<file path="src/rtl/dcache_wt.sv">
// Direct-mapped, write-through, no-write-allocate data cache with one word per line.
// Define DCACHE_STATS_EN to add saturating hit/miss counters.
module dcache_wt #(
  parameter int NBITS  = 8,
  parameter int NLINES = 4
) (
  input  logic             clock,
  input  logic             reset,
  input  logic [NBITS-1:2] Address,
  input  logic [NBITS-1:0] WriteData,
  input  logic             MemRead,
  input  logic             MemWrite,
  output logic [NBITS-1:0] ReadData,
  output logic             Stall,
  output logic             mem_req,
  output logic             mem_we,
  output logic [NBITS-1:2] mem_addr,
  output logic [NBITS-1:0] mem_wdata,
  input  logic [NBITS-1:0] mem_rdata,
  input  logic             mem_ack
`ifdef DCACHE_STATS_EN
  ,
  output logic [15:0]      hit_count,
  output logic [15:0]      miss_count
`endif
);

  localparam int IDX  = $clog2(NLINES);
  localparam int TAGW = NBITS - 2 - IDX;

  typedef enum logic [1:0] {IDLE = 2'd0, FILL = 2'd1, WTHRU = 2'd2} state_t;

  state_t           state_q, state_d;
  logic [NBITS-1:2] addr_q, addr_d;
  logic [NBITS-1:0] wdata_q, wdata_d;
  logic [NBITS-1:0] rdata_q;
  logic [NLINES-1:0] valid_q;
  logic [TAGW-1:0]  tag_mem  [NLINES];
  logic [NBITS-1:0] data_mem [NLINES];

  logic [IDX-1:0]   idx_s, fill_idx_s;
  logic [TAGW-1:0]  tag_s;
  logic             hit_s, fill_we_s, wr_hit_s;
  logic [NBITS-1:0] rd_s;

  assign idx_s      = Address[IDX+1:2];
  assign tag_s      = Address[NBITS-1:IDX+2];
  assign fill_idx_s = addr_q[IDX+1:2];
  assign hit_s      = valid_q[idx_s] && (tag_mem[idx_s] == tag_s);

  // Next-state and output decode; backing-memory outputs depend only on state and latches.
  always_comb begin
    state_d   = state_q;
    addr_d    = addr_q;
    wdata_d   = wdata_q;
    rd_s      = rdata_q;
    Stall     = 1'b0;
    mem_req   = 1'b0;
    mem_we    = 1'b0;
    mem_addr  = '0;
    mem_wdata = '0;
    fill_we_s = 1'b0;
    wr_hit_s  = 1'b0;
    case (state_q)
      IDLE: begin
        if (MemWrite) begin
          Stall    = 1'b1;
          addr_d   = Address;
          wdata_d  = WriteData;
          wr_hit_s = hit_s;
          state_d  = WTHRU;
        end else if (MemRead) begin
          if (hit_s) begin
            rd_s = data_mem[idx_s];
          end else begin
            Stall   = 1'b1;
            addr_d  = Address;
            state_d = FILL;
          end
        end else begin
          state_d = IDLE;
        end
      end
      FILL: begin
        mem_req  = 1'b1;
        mem_addr = addr_q;
        Stall    = ~mem_ack;
        if (mem_ack) begin
          rd_s      = mem_rdata;
          fill_we_s = 1'b1;
          state_d   = IDLE;
        end else begin
          state_d = FILL;
        end
      end
      WTHRU: begin
        mem_req   = 1'b1;
        mem_we    = 1'b1;
        mem_addr  = addr_q;
        mem_wdata = wdata_q;
        Stall     = ~mem_ack;
        if (mem_ack) begin
          state_d = IDLE;
        end else begin
          state_d = WTHRU;
        end
      end
      default: begin
        state_d = IDLE;
      end
    endcase
  end

  assign ReadData = rd_s;

  // Control state, latches, read-data hold and valid bits.
  always_ff @(posedge clock) begin
    if (reset) begin
      state_q <= IDLE;
      addr_q  <= '0;
      wdata_q <= '0;
      rdata_q <= '0;
      valid_q <= '0;
    end else begin
      state_q <= state_d;
      addr_q  <= addr_d;
      wdata_q <= wdata_d;
      rdata_q <= rd_s;
      if (fill_we_s) begin
        valid_q[fill_idx_s] <= 1'b1;
      end
    end
  end

  // Tag/data arrays are not reset; a reset cycle suppresses every array write.
  always_ff @(posedge clock) begin
    if (!reset) begin
      if (fill_we_s) begin
        tag_mem[fill_idx_s]  <= addr_q[NBITS-1:IDX+2];
        data_mem[fill_idx_s] <= mem_rdata;
      end else if (wr_hit_s) begin
        data_mem[idx_s] <= WriteData;
      end
    end
  end

`ifdef DCACHE_STATS_EN
  logic hit_evt_s, miss_evt_s;
  assign hit_evt_s  = (state_q == IDLE) && MemRead && !MemWrite && hit_s;
  assign miss_evt_s = (state_q == IDLE) && (state_d == FILL);

  // Saturating statistics counters.
  always_ff @(posedge clock) begin
    if (reset) begin
      hit_count  <= 16'h0000;
      miss_count <= 16'h0000;
    end else begin
      if (hit_evt_s && (hit_count != 16'hFFFF)) begin
        hit_count <= hit_count + 16'h0001;
      end
      if (miss_evt_s && (miss_count != 16'hFFFF)) begin
        miss_count <= miss_count + 16'h0001;
      end
    end
  end
`endif

endmodule

</file>
<file path="config.mk">
export PLATFORM = ihp-sg13g2
export DESIGN_NAME = dcache_wt
export DESIGN_NICKNAME = d
export VERILOG_FILES = /design/src/rtl/dcache_wt.sv
export SDC_FILE = /design/constraint.sdc
export NUM_CORES = 1
export LEC_CHECK = 0
export BUFFER_PORTS_ARGS = -buffer_cell sg13g2_buf_2
export CORE_ASPECT_RATIO = 0.6
export CORE_MARGIN = 20
export CORE_UTILIZATION = 40
export DETAILED_ROUTE_END_ITERATION = 7
export PLACE_DENSITY = 0.64
export RECOVER_POWER = 25
export SLEW_MARGIN = 40
export SYNTH_ARGS = -nofsm -noshare
export SYNTH_HDL_FRONTEND = slang
export SYNTH_SLANG_ARGS = --single-unit
</file>
<file path="constraint.sdc">
create_clock -name clock -period 3 [get_ports clock]
set_input_delay 0.45 -clock clock [delete_from_list [all_inputs] [get_ports clock]]
set_output_delay 0.45 -clock clock [all_outputs]
set_load 0.02 [all_outputs]
</file>
<file path="ihp-sg13g2_excerpts/config.mk">
# Some lines of ihp-sg13g2/config.mk
# The design's config.mk overrides what is set with ?=.
export DONT_USE_CELLS += \
sg13g2_lgcp_1 \
sg13g2_sighold \
sg13g2_slgcp_1 \
sg13g2_dfrbp_2
export IO_PLACER_V ?= Metal2
export IO_PLACER_H ?= Metal3
export MIN_ROUTING_LAYER    ?= Metal2
export MAX_ROUTING_LAYER    ?= Metal5
</file>
<file path="ihp-sg13g2_excerpts/tech.lef">
# Some lines of ihp-sg13g2/lef/sg13g2_tech.lef
LAYER Metal1
  TYPE ROUTING ;
  DIRECTION HORIZONTAL ;
  PITCH 0.42 ;
  WIDTH 0.16 ;
END Metal1
LAYER Metal2
  TYPE ROUTING ;
  DIRECTION VERTICAL ;
  PITCH 0.48 ;
  WIDTH 0.20 ;
END Metal2
LAYER Metal3
  TYPE ROUTING ;
  DIRECTION HORIZONTAL ;
  PITCH 0.42 ;
  WIDTH 0.20 ;
END Metal3
LAYER Metal4
  TYPE ROUTING ;
  DIRECTION VERTICAL ;
  PITCH 0.48 ;
  WIDTH 0.20 ;
END Metal4
LAYER Metal5
  TYPE ROUTING ;
  DIRECTION HORIZONTAL ;
  PITCH 0.42 ;
  WIDTH 0.20 ;
END Metal5
# Some lines of ihp-sg13g2/lef/sg13g2_stdcell.lef
SITE CoreSite
  CLASS CORE ;
  SIZE 0.48 BY 3.78 ;
END CoreSite
</file>
<file path="ihp-sg13g2_excerpts/setRC.tcl">
# Some lines of ihp-sg13g2/setRC.tcl
# kohm/um and pF/um, for estimates until the routed wires are extracted.
set_layer_rc -layer Metal2 -resistance 2.53519E-03 -capacitance 1.69121E-04
set_layer_rc -layer Metal3 -resistance 1.54329E-03 -capacitance 1.82832E-04
set_layer_rc -layer Metal4 -resistance 6.31424E-04 -capacitance 1.66454E-04
set_layer_rc -layer Metal5 -resistance 6.84051E-04 -capacitance 8.57431E-05
set_wire_rc -signal -resistance 2.07259E-03 -capacitance 1.73072E-04
set_wire_rc -clock -resistance 2.48603E-03 -capacitance 1.44812E-04
</file>
<file path="ihp-sg13g2_excerpts/cells.lib">
/* Parts of the Liberty data used for synthesis and timing (excerpt, values as in the source).
   Cells: for some kinds of gate, the type with the most instances after synthesis of the first run.
   It also covers part of the worst setup path after synthesis of the first run. Some of that path's
   arcs have their delay table, with only the index points near the path's slews and loads. Where
   several tables fit an arc's edges, the slowest sets its delay; tables that set no delay on this
   path are left out. Further tables are examples, with their first few index points only. Other
   cells, attributes and tables are omitted. */
/* ihp-sg13g2/lib/sg13g2_stdcell_typ_1p20V_25C.lib */
library (sg13g2_stdcell_typ_1p20V_25C) {
  delay_model : table_lookup;
  capacitive_load_unit (1,pf);
  leakage_power_unit : "1pW";
  time_unit : "1ns";
  voltage_unit : "1V";
  nom_temperature : 25;
  nom_voltage : 1.2;
  operating_conditions (sg13g2_stdcell_typ_1p20V_25C) {
    process : 1;
    temperature : 25;
    voltage : 1.2;
  }
  lu_table_template (TIMING_DELAY_7x7ds1) {
    variable_1 : input_net_transition;
    variable_2 : total_output_net_capacitance;
  }
  power_lut_template (passive_POWER_7x1ds1) {
    variable_1 : input_transition_time;
  }
  cell (sg13g2_a22oi_1) {
    area : 10.8486;
    pin (Y) {
      direction : "output";
      function : "!((A1*A2)+(B1*B2))";
      timing () {
        related_pin : "A2";
        timing_sense : negative_unate;
        timing_type : combinational;
        when : "(A1 * B1)";
        cell_rise (TIMING_DELAY_7x7ds1) {
          index_1 ("0.0186, 0.0966, 0.174");
          index_2 ("0.001, 0.0234, 0.039");
          values ( \
            "0.0613914, 0.19217, 0.281642", \
            "0.0914372, 0.225951, 0.315976", \
            "0.110246, 0.254308, 0.345001" \
          );
        }
      }
    }
    pin (A1) {
      direction : "input";
      capacitance : 0.00310361;
      rise_capacitance : 0.00308057;
      fall_capacitance : 0.00312665;
    }
    pin (A2) {
      direction : "input";
      capacitance : 0.00309569;
      rise_capacitance : 0.00314706;
      fall_capacitance : 0.00304433;
    }
    pin (B1) {
      direction : "input";
      capacitance : 0.00303787;
      rise_capacitance : 0.00317505;
      fall_capacitance : 0.0029007;
    }
    pin (B2) {
      direction : "input";
      capacitance : 0.00301539;
      rise_capacitance : 0.00307879;
      fall_capacitance : 0.002952;
    }
  }
  cell (sg13g2_buf_16) {
    area : 45.36;
    pin (X) {
      direction : "output";
      function : "A";
      timing () {
        related_pin : "A";
        timing_sense : positive_unate;
        timing_type : combinational;
        cell_rise (TIMING_DELAY_7x7ds1) {
          index_1 ("0.0186, 0.0966");
          index_2 ("0.001, 0.3744");
          values ( \
            "0.0559696, 0.129942", \
            "0.09361, 0.168776" \
          );
        }
      }
    }
    pin (A) {
      direction : "input";
      capacitance : 0.0170499;
      rise_capacitance : 0.0173358;
      fall_capacitance : 0.016764;
    }
  }
  cell (sg13g2_dfrbpq_1) {
    area : 48.9888;
    cell_leakage_power : 510.516;
    pin (Q) {
      direction : "output";
      function : "IQ";
    }
    pin (CLK) {
      direction : "input";
      capacitance : 0.00276968;
      rise_capacitance : 0.00296935;
      fall_capacitance : 0.00253673;
      internal_power () {
        rise_power (passive_POWER_7x1ds1) {
          index_1 ("0.0186, 0.0966, 0.174");
          values ( \
            "0.0110468, 0.0106605, 0.0106869" \
          );
        }
      }
    }
    pin (D) {
      direction : "input";
      capacitance : 0.00141962;
      rise_capacitance : 0.00140953;
      fall_capacitance : 0.00142972;
    }
    pin (RESET_B) {
      direction : "input";
      capacitance : 0.00508666;
      rise_capacitance : 0.00509659;
      fall_capacitance : 0.00507838;
    }
    ff (IQ,IQN) {
      clear : "RESET_B'";
      clocked_on : "CLK";
      next_state : "D";
    }
  }
  cell (sg13g2_inv_1) {
    area : 5.4432;
    cell_leakage_power : 63.0032;
    pin (Y) {
      direction : "output";
      function : "!(A)";
    }
    pin (A) {
      direction : "input";
      capacitance : 0.00286745;
      rise_capacitance : 0.0029192;
      fall_capacitance : 0.00281571;
    }
  }
  cell (sg13g2_nand2_1) {
    area : 7.2576;
    cell_leakage_power : 81.2456;
    pin (Y) {
      direction : "output";
      function : "!(A*B)";
    }
    pin (A) {
      direction : "input";
      capacitance : 0.00288593;
      rise_capacitance : 0.00292764;
      fall_capacitance : 0.00284422;
    }
    pin (B) {
      direction : "input";
      capacitance : 0.00297812;
      rise_capacitance : 0.00309603;
      fall_capacitance : 0.0028602;
    }
  }
  cell (sg13g2_o21ai_1) {
    area : 9.072;
    pin (Y) {
      direction : "output";
      function : "!((A1+A2)*B1)";
      timing () {
        related_pin : "A1";
        timing_sense : negative_unate;
        timing_type : combinational;
        cell_fall (TIMING_DELAY_7x7ds1) {
          index_1 ("0.0186, 0.0966");
          index_2 ("0.001, 0.0234");
          values ( \
            "0.0463427, 0.141384", \
            "0.0732122, 0.176555" \
          );
        }
      }
    }
    pin (A1) {
      direction : "input";
      capacitance : 0.00337155;
      rise_capacitance : 0.00346418;
      fall_capacitance : 0.00327892;
    }
    pin (A2) {
      direction : "input";
      capacitance : 0.0033406;
      rise_capacitance : 0.00352754;
      fall_capacitance : 0.00315366;
    }
    pin (B1) {
      direction : "input";
      capacitance : 0.00320963;
      rise_capacitance : 0.00329962;
      fall_capacitance : 0.00311964;
    }
  }
  cell (sg13g2_or3_1) {
    area : 12.7008;
    pin (X) {
      direction : "output";
      function : "(A+B+C)";
      timing () {
        related_pin : "B";
        timing_sense : positive_unate;
        timing_type : combinational;
        cell_fall (TIMING_DELAY_7x7ds1) {
          index_1 ("0.0186, 0.0966, 0.174");
          index_2 ("0.001, 0.0234");
          values ( \
            "0.128107, 0.203094", \
            "0.156272, 0.231527", \
            "0.177169, 0.254006" \
          );
        }
      }
    }
    pin (A) {
      direction : "input";
      capacitance : 0.00259423;
      rise_capacitance : 0.00260481;
      fall_capacitance : 0.00258366;
    }
    pin (B) {
      direction : "input";
      capacitance : 0.00252763;
      rise_capacitance : 0.00256438;
      fall_capacitance : 0.00249088;
    }
    pin (C) {
      direction : "input";
      capacitance : 0.00240308;
      rise_capacitance : 0.00249939;
      fall_capacitance : 0.00230678;
    }
  }
}
</file>
Word level (Yosys, flattened, before mapping)
Memories as Yosys holds them, arrays and structs flattened.
Index checks and enable logic that the tools add are counted.
{"block": "classes", "magnitude_cmp": 3, "n_eq_ne": 5, "n_mux": 40, "bitwise": 2, "reduce_logical": 8}
{"operator": "8-bit 2-to-1 mux", "n": 6}
{"operator": "6-bit 2-to-1 mux", "n": 4}
{"operator": "1-bit 2-to-1 mux", "n": 20}
{"operator": "8-bit case mux with 2 select lines", "n": 1}
{"operator": "2-bit 2-to-1 mux", "n": 5}
{"operator": "8-bit OR reduction", "n": 1}
{"operator": "2-bit by 3-bit less-than comparator with 1-bit output (second input constant)", "n": 2}
{"operator": "2-bit case mux with 3 select lines", "n": 1}
{"operator": "4-bit equality test", "n": 1}
{"operator": "4-bit inequality test (second input constant)", "n": 1}
{"operator": "4-bit OR", "n": 1}
{"operator": "3-bit AND reduction", "n": 1}
{"operator": "1-bit binary-select mux with 2-bit select", "n": 1}
{"operator": "1-bit demux with 2-bit select", "n": 1}
{"operator": "2-bit by 1-bit equality test with 1-bit output (second input constant)", "n": 1}
{"operator": "2-bit equality test (second input constant)", "n": 1}
{"operator": "2-bit by 1-bit >= comparator with 1-bit output (second input constant)", "n": 1}
{"operator": "1-bit logical AND", "n": 2}
{"operator": "2-bit logical NOT", "n": 1}
{"operator": "2-bit inequality test (second input constant)", "n": 1}
{"operator": "1-bit case mux with 2 select lines", "n": 1}
{"operator": "2-bit AND reduction", "n": 1}
{"operator": "2-bit nonzero test", "n": 1}
{"operator": "2-bit OR reduction", "n": 1}
{"operator": "1-bit NOT", "n": 1}
{"block": "totals", "ff_bits": 28, "ramBits": 48, "inputBits": 27, "output_inout_bits": 25, "elab_cells": 65, "memories": 2}
{"memory": "data_mem", "depth": 4, "word_bits": 8, "rd": 1, "rd_clocked_by_memory_dff": 0, "wr": 1, "line": "39", "text": "logic [NBITS-1:0] data_mem [NLINES];"}
{"memory": "tag_mem", "depth": 4, "word_bits": 4, "rd": 1, "rd_clocked_by_memory_dff": 0, "wr": 1, "line": "38", "text": "logic [TAGW-1:0] tag_mem [NLINES];"}

Depth between registers and ports, before layout
Gate-level depths: netlist of the first run.
{"block": "logic_depth", "ltp_word": 11, "mapped_depth": 9, "depth_no_buf": 6}

Worst setup path before layout of the first run
Ideal clock, no wire load.
{"block": "synth_path", "path_kind": "in2out", "startpoint": "in Address[3] in the netlist's numbering", "endpoint": "out Stall", "arrival_time_ns": 1.399, "t_required_ns": 2.550, "setup_slack_ns": 1.151, "stages": 8, "n_path_buf": 3, "path_cell_list": "buf_16 > mux4_1 > or3_1 > a22oi_1 > buf_8 > o21ai_1 > buf_4 > or2_1"}
{"block": "synth_via", "elab_chain_cells": 7, "word_cells_on_any_way": 9, "cone_classes": "1 x eq/ne; 6 x mux; 1 x reduce/logical; 1 x memory"}
{"element": "from (decl)", "line": "9", "text": "input logic [NBITS-1:2] Address,"}
{"element": "memory 4 x 4 bit / 1-bit binary-select mux with 2-bit select (equally long branches)"}
{"element": "4-bit equality test / 1-bit 2-to-1 mux (equally long branches)", "line": "49", "text": "assign hit_s = valid_q[idx_s] && (tag_mem[idx_s] == tag_s);"}
{"element": "1-bit logical AND *", "line": "49"}
{"element": "1-bit 2-to-1 mux *", "line": "73", "text": "if (hit_s) begin"}
{"element": "1-bit 2-to-1 mux *", "line": "72", "text": "end else if (MemRead) begin"}
{"element": "1-bit 2-to-1 mux *", "line": "66", "text": "if (MemWrite) begin"}
{"element": "1-bit case mux with 2 select lines *", "line": "64", "text": "case (state_q)"}
{"element": "to (decl)", "line": "14", "text": "output logic Stall,"}
Every way passes the cells marked *; elsewhere a longest branch is shown, timed or not. The select of a mux whose other input is x is not followed.

Worst setup path after layout of the first run
{"block": "layout_path", "startpoint": "in Address[3] in the netlist's numbering", "endpoint": "out ReadData[0]"}
{"block": "layout_via", "elab_chain_cells": 7, "word_cells_on_any_way": 10, "cone_classes": "1 x eq/ne; 6 x mux; 1 x reduce/logical; 2 x memory"}
{"element": "memory 4 x 4 bit / 1-bit binary-select mux with 2-bit select (equally long branches)"}
{"element": "4-bit equality test / 1-bit 2-to-1 mux (equally long branches)", "line": "49"}
{"element": "1-bit logical AND", "line": "49"}
{"element": "8-bit 2-to-1 mux *", "line": "73"}
{"element": "8-bit 2-to-1 mux *", "line": "72"}
{"element": "8-bit 2-to-1 mux *", "line": "66"}
{"element": "8-bit case mux with 2 select lines *", "line": "64"}
{"element": "to (decl)", "line": "13", "text": "output logic [NBITS-1:0] ReadData,"}
Marks and branches as above.

The excerpt's cells in the synthesized netlist of the first run
{"cell": "dfrbpq_1", "n": 76, "area_um2": 3723.1}
{"cell": "inv_1", "n": 58, "area_um2": 315.7}
{"cell": "nand2_1", "n": 50, "area_um2": 362.9}
{"cell": "a22oi_1", "n": 21, "area_um2": 227.8}
{"cell": "o21ai_1", "n": 10, "area_um2": 90.7}
{"cell": "buf_16", "n": 2, "area_um2": 90.7}
{"cell": "or3_1", "n": 1, "area_um2": 12.7}
{"cell": "other types (26)", "n": 229, "area_um2": 2892.2}
{"cell": "total", "n": 447, "area_um2": 7715.8}

Worst setup path after synthesis of the first run, arc by arc
Ideal clock, no wire load.
{"block": "synth_path_start", "path_kind": "in2out", "port_arrival_ns": 0.4500}
{"cell": "buf_16", "arc": "A->X", "edge_in_out": "rise->rise", "input_slew_ns": 0.0000, "fanout": 10, "load_pF": 0.0419, "arc_delay_ns": 0.0551, "out_arrival_ns": 0.5051}
{"cell": "mux4_1", "arc": "S0->X", "edge_in_out": "rise->fall", "input_slew_ns": 0.0235, "fanout": 1, "load_pF": 0.0025, "arc_delay_ns": 0.2027, "out_arrival_ns": 0.7078}
{"cell": "or3_1", "arc": "B->X", "edge_in_out": "fall->fall", "input_slew_ns": 0.0370, "fanout": 1, "load_pF": 0.0030, "arc_delay_ns": 0.1416, "out_arrival_ns": 0.8494}
{"cell": "a22oi_1", "arc": "A2->Y", "edge_in_out": "fall->rise", "input_slew_ns": 0.0346, "fanout": 1, "load_pF": 0.0087, "arc_delay_ns": 0.1128, "out_arrival_ns": 0.9622}
{"cell": "buf_8", "arc": "A->X", "edge_in_out": "rise->rise", "input_slew_ns": 0.1142, "fanout": 9, "load_pF": 0.0402, "arc_delay_ns": 0.1150, "out_arrival_ns": 1.0772}
{"cell": "o21ai_1", "arc": "A1->Y", "edge_in_out": "rise->fall", "input_slew_ns": 0.0373, "fanout": 1, "load_pF": 0.0036, "arc_delay_ns": 0.0638, "out_arrival_ns": 1.1410}
{"cell": "buf_4", "arc": "A->X", "edge_in_out": "fall->fall", "input_slew_ns": 0.0553, "fanout": 7, "load_pF": 0.0325, "arc_delay_ns": 0.1020, "out_arrival_ns": 1.2430}
{"cell": "or2_1", "arc": "A->X", "edge_in_out": "fall->fall", "input_slew_ns": 0.0403, "fanout": 1, "load_pF": 0.0200, "arc_delay_ns": 0.1559, "out_arrival_ns": 1.3989}
{"block": "synth_capture", "arrival_time_ns": 1.3989, "t_required_ns": 2.5500, "setup_slack_ns": 1.1511}

==> out/metrics.cfg, run 1 <==
[run_status]
status=finished, violations left
violations_in_the_final_reports=max-fanout violations

[sta]
hold_viol=0
post-route-period-util_pct=86.67
timing.setup.tns_ns=0
max_clock_freq_mhz=384.6
final.hold.worst_slack_ns=0.2962
finalClockSkew_ns=0.006270
grt_setup_unrepaired=no
fanout_violations=1
finalMaxSlewViolations=0
max_slew.worst_pin.slew_ns=0.4875
final_period_minus_worst_setup_slack_ns=2.600
maxSlewHeadroom_pct=80.56
final_count_of_negative_setup_slack_endpoints=0

[synth]
synth_compound_gate_area_share_pct=12.38
synth-seq-cells=76
post_synthesis_mux_area_share_pct=13.38
synth.cells.most_frequent=76 x sg13g2_dfrbpq_1, 58 x sg13g2_inv_1, 50 x sg13g2_nand2_1, 42 x sg13g2_nor2_1, 38 x sg13g2_mux2_1
synth_seq_area_share_pct=48.25
synth_ff_type=sg13g2_dfrbpq_1
synth_area_mm2=0.007717
yosysWarningCount=1
synth_simple_gate_area_share_pct=15.80
ys_top_cells_by_area=sg13g2_dfrbpq_1 48%, sg13g2_mux2_1 8.9%, sg13g2_a221oi_1 6.0%, sg13g2_nand2_1 4.7%, sg13g2_mux4_1 4.4%
yosys.cell_types.count=33
synth.most_common_cell=sg13g2_dfrbpq_1
biggest_area_consumer_among_synthesized_cells=sg13g2_dfrbpq_1
yosys_top_cell_area_share_pct=48.25
main_combinational_cell_family_by_area_after_synthesis=simple AND/OR/NAND/NOR gates
postSynthAreaPerCell_um2=17.26
post_synthesis_share_of_cell_area_spent_on_xor_and_xnor_gates_pct=0.9406
syn_inst=447

[worst_setup_path]
worstSetupEndpointType=output port
worstPathMaxFanout=8
worst_r2r_path_depth=7
setup.worst_path.start_class=input pin
worst_path_max_delay_cell=sg13g2_a22oi_1
rr_endpoint=data_mem[0][5]$_DFFE_PP_
start_to_end_type_of_the_worst_setup_path=input pin to output port
endpoint_required_time_on_the_critical_path_ns=2.55
cpPeakStageDelay_ns=0.34
r2r_start=tag_mem[0][2]$_DFFE_PP_
timing.critical_path.to=ReadData[0]
cp_data_arrival_time_ns=2.15
cp-startpoint=Address[3]
crit_path_cell_trace=buf_2, buf_1, mux2_1, mux2_1, o21ai_1, a22oi_1, buf_1, mux2_1, nand2_1, buf_2
worst_path_most_repeated_cell=sg13g2_mux2_1
r2r_setup_slack_ns=1.04

[die]
std_cell_rows=27
floorplan.die_area_mm2=0.03237
nWellTaps=0
die_w_um=219.3
core_area_mm2=0.01827
ios=52
dieHeight_um=147.6
floorplan.initialDensity_pct=42.23

[detailed_routing]
first_pass_iters=4
antenna_left=0
wl_per_cell_um=28.60
detail_route.drc_violations=0
violation_count_after_the_first_detailed_routing_iteration=192
routed_wirelength_um=16790
route.detailed.vias_per_inst=5.922
via_count=3476

[cts]
clk-insertion-delay-late_ns=0.30
clk_pin_slew_worst_paths_ns=0.03
tritoncts.num_buffers=17
numClockSinks=76
cts_setup_buffers=0
root_buffer=sg13g2_buf_8
cts.path.max_buffers=2
tritoncts=built
postCtsHoldBufs=0
cts_resized=0
cts_htree_levels=4

[final_layout]
final_net_count=612
ratio_of_cells_with_drive_above_1_in_the_final_layout_pct=11.75
area_growth_pct=20.24
fin_cells=587
antennaDiodeCount=0

[global_routing]
grt_first_pass_wirelength_um=25670
gr-usage-all-layers_pct=7.099
gr_ovfl_total=0
antenna_found_initial=0
grt_max_degree=17
grt_pass1_vias=3748

[placed_design]
port-buffer-count=51
place.detailed.hpwl_um=12990
dpl.cell_count=566
gp_routability_congestion=0.4839

[power]
power.share.switching_pct=17.98
clock_power_share_pct=40.1
net_switching_power_uw=513.7
p_leak_nw=615.3
cellPowerDensity_mw_per_mm2=307.9
totalPowerFinal_mw=2.857
pwr-share-seq_pct=51.4
portion_of_total_power_attributed_to_combinational_logic_pct=8.5
power.ir.vdd_worst_mv=6.698
cellInternalPower_mw=2.343

[min_path]
timing.hold.worst.class=flip-flop to flip-flop

[run]
cap_viol_max_count=0

-- worst max-delay path: cells and delay by family --
family,cells,cell delay [ns]
simple gates,1,0.04
compound gates,2,0.39
mux,3,0.57
buf+inv,4,0.69
-- per-stage QoR --
stage | setup slack [ns] | cell area, um^2 | util [%]
2_1_floorplan | 1.151 | 8261 | -
3_3_place_gp | 0.4373 | 8515 | 46.60
3_5_place_dp | 0.3962 | 8515 | 46.60
4_1_cts | 0.3931 | 9286 | 50.82
5_1_grt | 0.2402 | 9279 | 50.78
6_report | 0.4000 | 9279 | 50.78
-- layout make-up --
cell class	instances	area [um^2]
clock inverter	4	21.77
tie	76	551.6
inverter	58	315.7
timing repair buffer	76	640.5
sequential	76	3723
fill	1041	8994
multi-input combinational	280	3277
clock buffer	17	749.3
-- sequential cells by signal, indices dropped and copies added (netlist names) --
register and flops:
rdata_q 8, state_q 2, valid_q 4, wdata_q 8, addr_q 6, data_mem 32, tag_mem 16
-- layout by cell type (no fill, tap or decap), types with 14 or more instances in the layout --
master	Yosys	final
sg13g2_dfrbpq_1	76	76
sg13g2_tiehi	1	76
sg13g2_inv_1	58	62
sg13g2_nand2_1	50	50
sg13g2_buf_2	8	49
sg13g2_nor2_1	42	43
sg13g2_mux2_1	38	38
sg13g2_a221oi_1	32	32
sg13g2_buf_1	14	27
sg13g2_a22oi_1	21	21
sg13g2_and2_1	20	20
sg13g2_a21oi_1	16	16
sg13g2_buf_16	2	16
sg13g2_nor2b_1	14	14
-- cell families (layout without fill, tap and decap cells) --
family,count (synthesis),count (layout)
buffers and inverters,90,155
XOR/XNOR,5,5
multiplexers,47,47
AO/OA/AOI/OAI,81,81
flip-flops,76,76
other,1,76
AND/OR/NAND/NOR,147,147
-- power groups by stage --
stage	registers (mW)	logic [mW]	clock network [mW]
2_1_floorplan	1.47	0.172	0
3_3_place_gp	1.48	0.234	0
3_5_place_dp	1.48	0.241	0
4_1_cts	1.47	0.243	1.16
5_1_grt	1.47	0.269	1.20
6_report	1.47	0.243	1.15
-- how the worst min path moves through the flow --
stage                                   startpoint                       end  cells past startpoint
after floorplan           data_mem[1][0]$_DFFE_PP_  data_mem[1][0]$_DFFE_PP_                      2
after global placement     wdata_q[5]$_SDFFE_PP0P_   wdata_q[5]$_SDFFE_PP0P_                      2
after detailed placement   wdata_q[1]$_SDFFE_PP0P_   wdata_q[1]$_SDFFE_PP0P_                      2
after CTS                  wdata_q[1]$_SDFFE_PP0P_   wdata_q[1]$_SDFFE_PP0P_                      2
after global routing       wdata_q[3]$_SDFFE_PP0P_   wdata_q[3]$_SDFFE_PP0P_                      2
final                      wdata_q[3]$_SDFFE_PP0P_   wdata_q[3]$_SDFFE_PP0P_                      2
-- routing by layer --
layer / routed length (um) / track usage, %
Metal2: 7999 / 15.95
Metal3: 8334 / 12.76
Metal4: 453 / 0.01385
Metal5: 0 / 0
Note: power is estimated with default switching activity, not from simulation.
==> run 2: changes to the inputs <==
Clock period 3 ns to 2.65 ns, I/O delays scaled along.
==> out/metrics.cfg, run 2 (same netlist as run 1, synthesis figures left out) <==
[final_layout]
largest_reg_flops=32
area_growth_pct=20.10
ratio_of_cells_with_drive_above_1_in_the_final_layout_pct=11.60
final_cell_mix=76 x sg13g2_dfrbpq_1, 76 x sg13g2_tiehi, 62 x sg13g2_inv_1, 50 x sg13g2_nand2_1, 49 x sg13g2_buf_2
final_net_count=611
registers_with_the_most_flip_flops=data_mem: 32 flops, tag_mem: 16 flops
final_util_pct=50.72
antennaDiodeCount=0
regMostFlops=data_mem

[cts]
numClockSinks=76
cts.path.max_buffers=2
postCtsHoldBufs=0
root_buffer=sg13g2_buf_8
clk-insertion-delay-late_ns=0.30
cts_htree_levels=4
clk_pin_slew_worst_paths_ns=0.03
tritoncts.num_buffers=17
tritoncts=built
cts_setup_buffers=0
cts_resized=0

[worst_setup_path]
worstSetupEndpointType=output port
cp_data_arrival_time_ns=2.01
worst_path_max_delay_cell=sg13g2_buf_1
cpPeakStageDelay_ns=0.29
crit_path_cell_trace=buf_1, buf_1, mux2_1, mux2_1, o21ai_1, a22oi_1, buf_1, mux2_1, nand2_1, buf_2
worstPathMaxFanout=8
endpoint_required_time_on_the_critical_path_ns=2.25
setup.worst_path.start_class=input pin
start_to_end_type_of_the_worst_setup_path=input pin to output port

[global_routing]
gr_ovfl_total=0
grt_pass1_vias=3560
gr-usage-all-layers_pct=6.819
grt_max_degree=17
grt_first_pass_wirelength_um=24600
antenna_found_initial=0

[die]
ios=52
floorplan.die_area_mm2=0.03237
core_area_mm2=0.01827
die_w_um=219.3
dieHeight_um=147.6
nWellTaps=0
std_cell_rows=27
floorplan.initialDensity_pct=42.23

[placed_design]
port-buffer-count=51
gp_routability_congestion=0.4814
place.detailed.hpwl_um=12550

[sta]
grt_setup_unrepaired=no
final_period_minus_worst_setup_slack_ns=2.404
finalClockSkew_ns=0.007196
post-route-period-util_pct=90.71
fanout_violations=1
finalMaxSlewViolations=0
max_clock_freq_mhz=416.0
hold_viol=0
timing.setup.tns_ns=0
final_count_of_negative_setup_slack_endpoints=0
max_slew.worst_pin.slew_ns=0.5151
maxSlewHeadroom_pct=79.46

[detailed_routing]
violation_count_after_the_first_detailed_routing_iteration=158
wl_per_cell_um=27.64
route.detailed.vias_per_inst=5.870
antenna_left=0
routed_wirelength_um=16200
detail_route.drc_violations=0
first_pass_iters=5
via_count=3440

[min_path]
timing.hold.worst.class=input pin to flip-flop

[power]
clock_power_share_pct=40.1
cellInternalPower_mw=2.652
pwr-share-seq_pct=51.5
p_leak_nw=612.4
net_switching_power_uw=577.3
portion_of_total_power_attributed_to_combinational_logic_pct=8.4
cellPowerDensity_mw_per_mm2=348.5
power.ir.vdd_worst_mv=10.02
power.share.switching_pct=17.87

[run_status]
status=finished, violations left
violations_in_the_final_reports=max-fanout violations

[run]
cap_viol_max_count=0

==> run 2: cell types whose count changed in the layout (fill, tap and decap cells not counted), sizes merged <==
| cell | change |
|---|---|
| buf | -1 |
==> run 2: worst paths after layout <==
| kind | from | to | slack [ns] | cells past startpoint |
|---|---|---|---|---|
| max | Address[3] | ReadData[7] | 0.25 | 10 |
| min | WriteData[2] | wdata_q[2]$_SDFFE_PP0P_ | 0.28 | 3 |
| max reg2reg | tag_mem[0][2]$_DFFE_PP_ | data_mem[1][6]$_DFFE_PP_ | 0.92 | 7 |
| min reg2reg | wdata_q[5]$_SDFFE_PP0P_ | wdata_q[5]$_SDFFE_PP0P_ | 0.29 | 2 |
==> run 2: final cells by class <==
cell class	instances	area [um^2]
Multi-Input combinational cell	280	3273
Sequential cell	76	3723
Timing Repair Buffer	75	633.2
Fill cell	1060	9005
Tie cell	76	551.6
Inverter	58	315.7
Clock buffer	17	749.3
Clock inverter	4	21.77
==> run 2: power groups by stage <==
stage	registers, mW	logic [mW]	clock network, mW
after detailed placement	1.68	0.270	0
after CTS	1.66	0.272	1.31
after global placement	1.67	0.263	0
after floorplan	1.66	0.195	0
after global routing	1.67	0.300	1.36
final	1.66	0.271	1.30
==> run 2: critical path, delay by kind of cell <==
family                 cells  cell delay [ns]
AO/OA/AOI/OAI              2             0.24
buffers and inverters      4             0.75
multiplexers               3             0.57
AND/OR/NAND/NOR            1             0.05
==> run 2: through the flow <==
stage | cells | cell area (um^2) | total power, mW | hold slack (ns) | setup WS [ns]
2_1_floorplan | 522 | 8261 | 1.854 | 0.2765 | 0.9061
5_1_grt | 586 | 9268 | 3.331 | 0.2579 | 0.1228
3_3_place_gp | 565 | 8508 | 1.936 | 0.2852 | 0.3973
4_1_cts | 586 | 9279 | 3.243 | 0.2670 | 0.3128
3_5_place_dp | 565 | 8508 | 1.945 | 0.2890 | 0.3318
6_report | 586 | 9268 | 3.230 | 0.2788 | 0.2463
==> run 2: per-layer routing <==
metal   part of all wire (%)  GRT usage [%]  wire length, um
Metal4                   3.4         0.2493              545
Metal3                    49          12.21             7951
Metal2                    47          15.15             7648
Metal5                  0.31              0               51
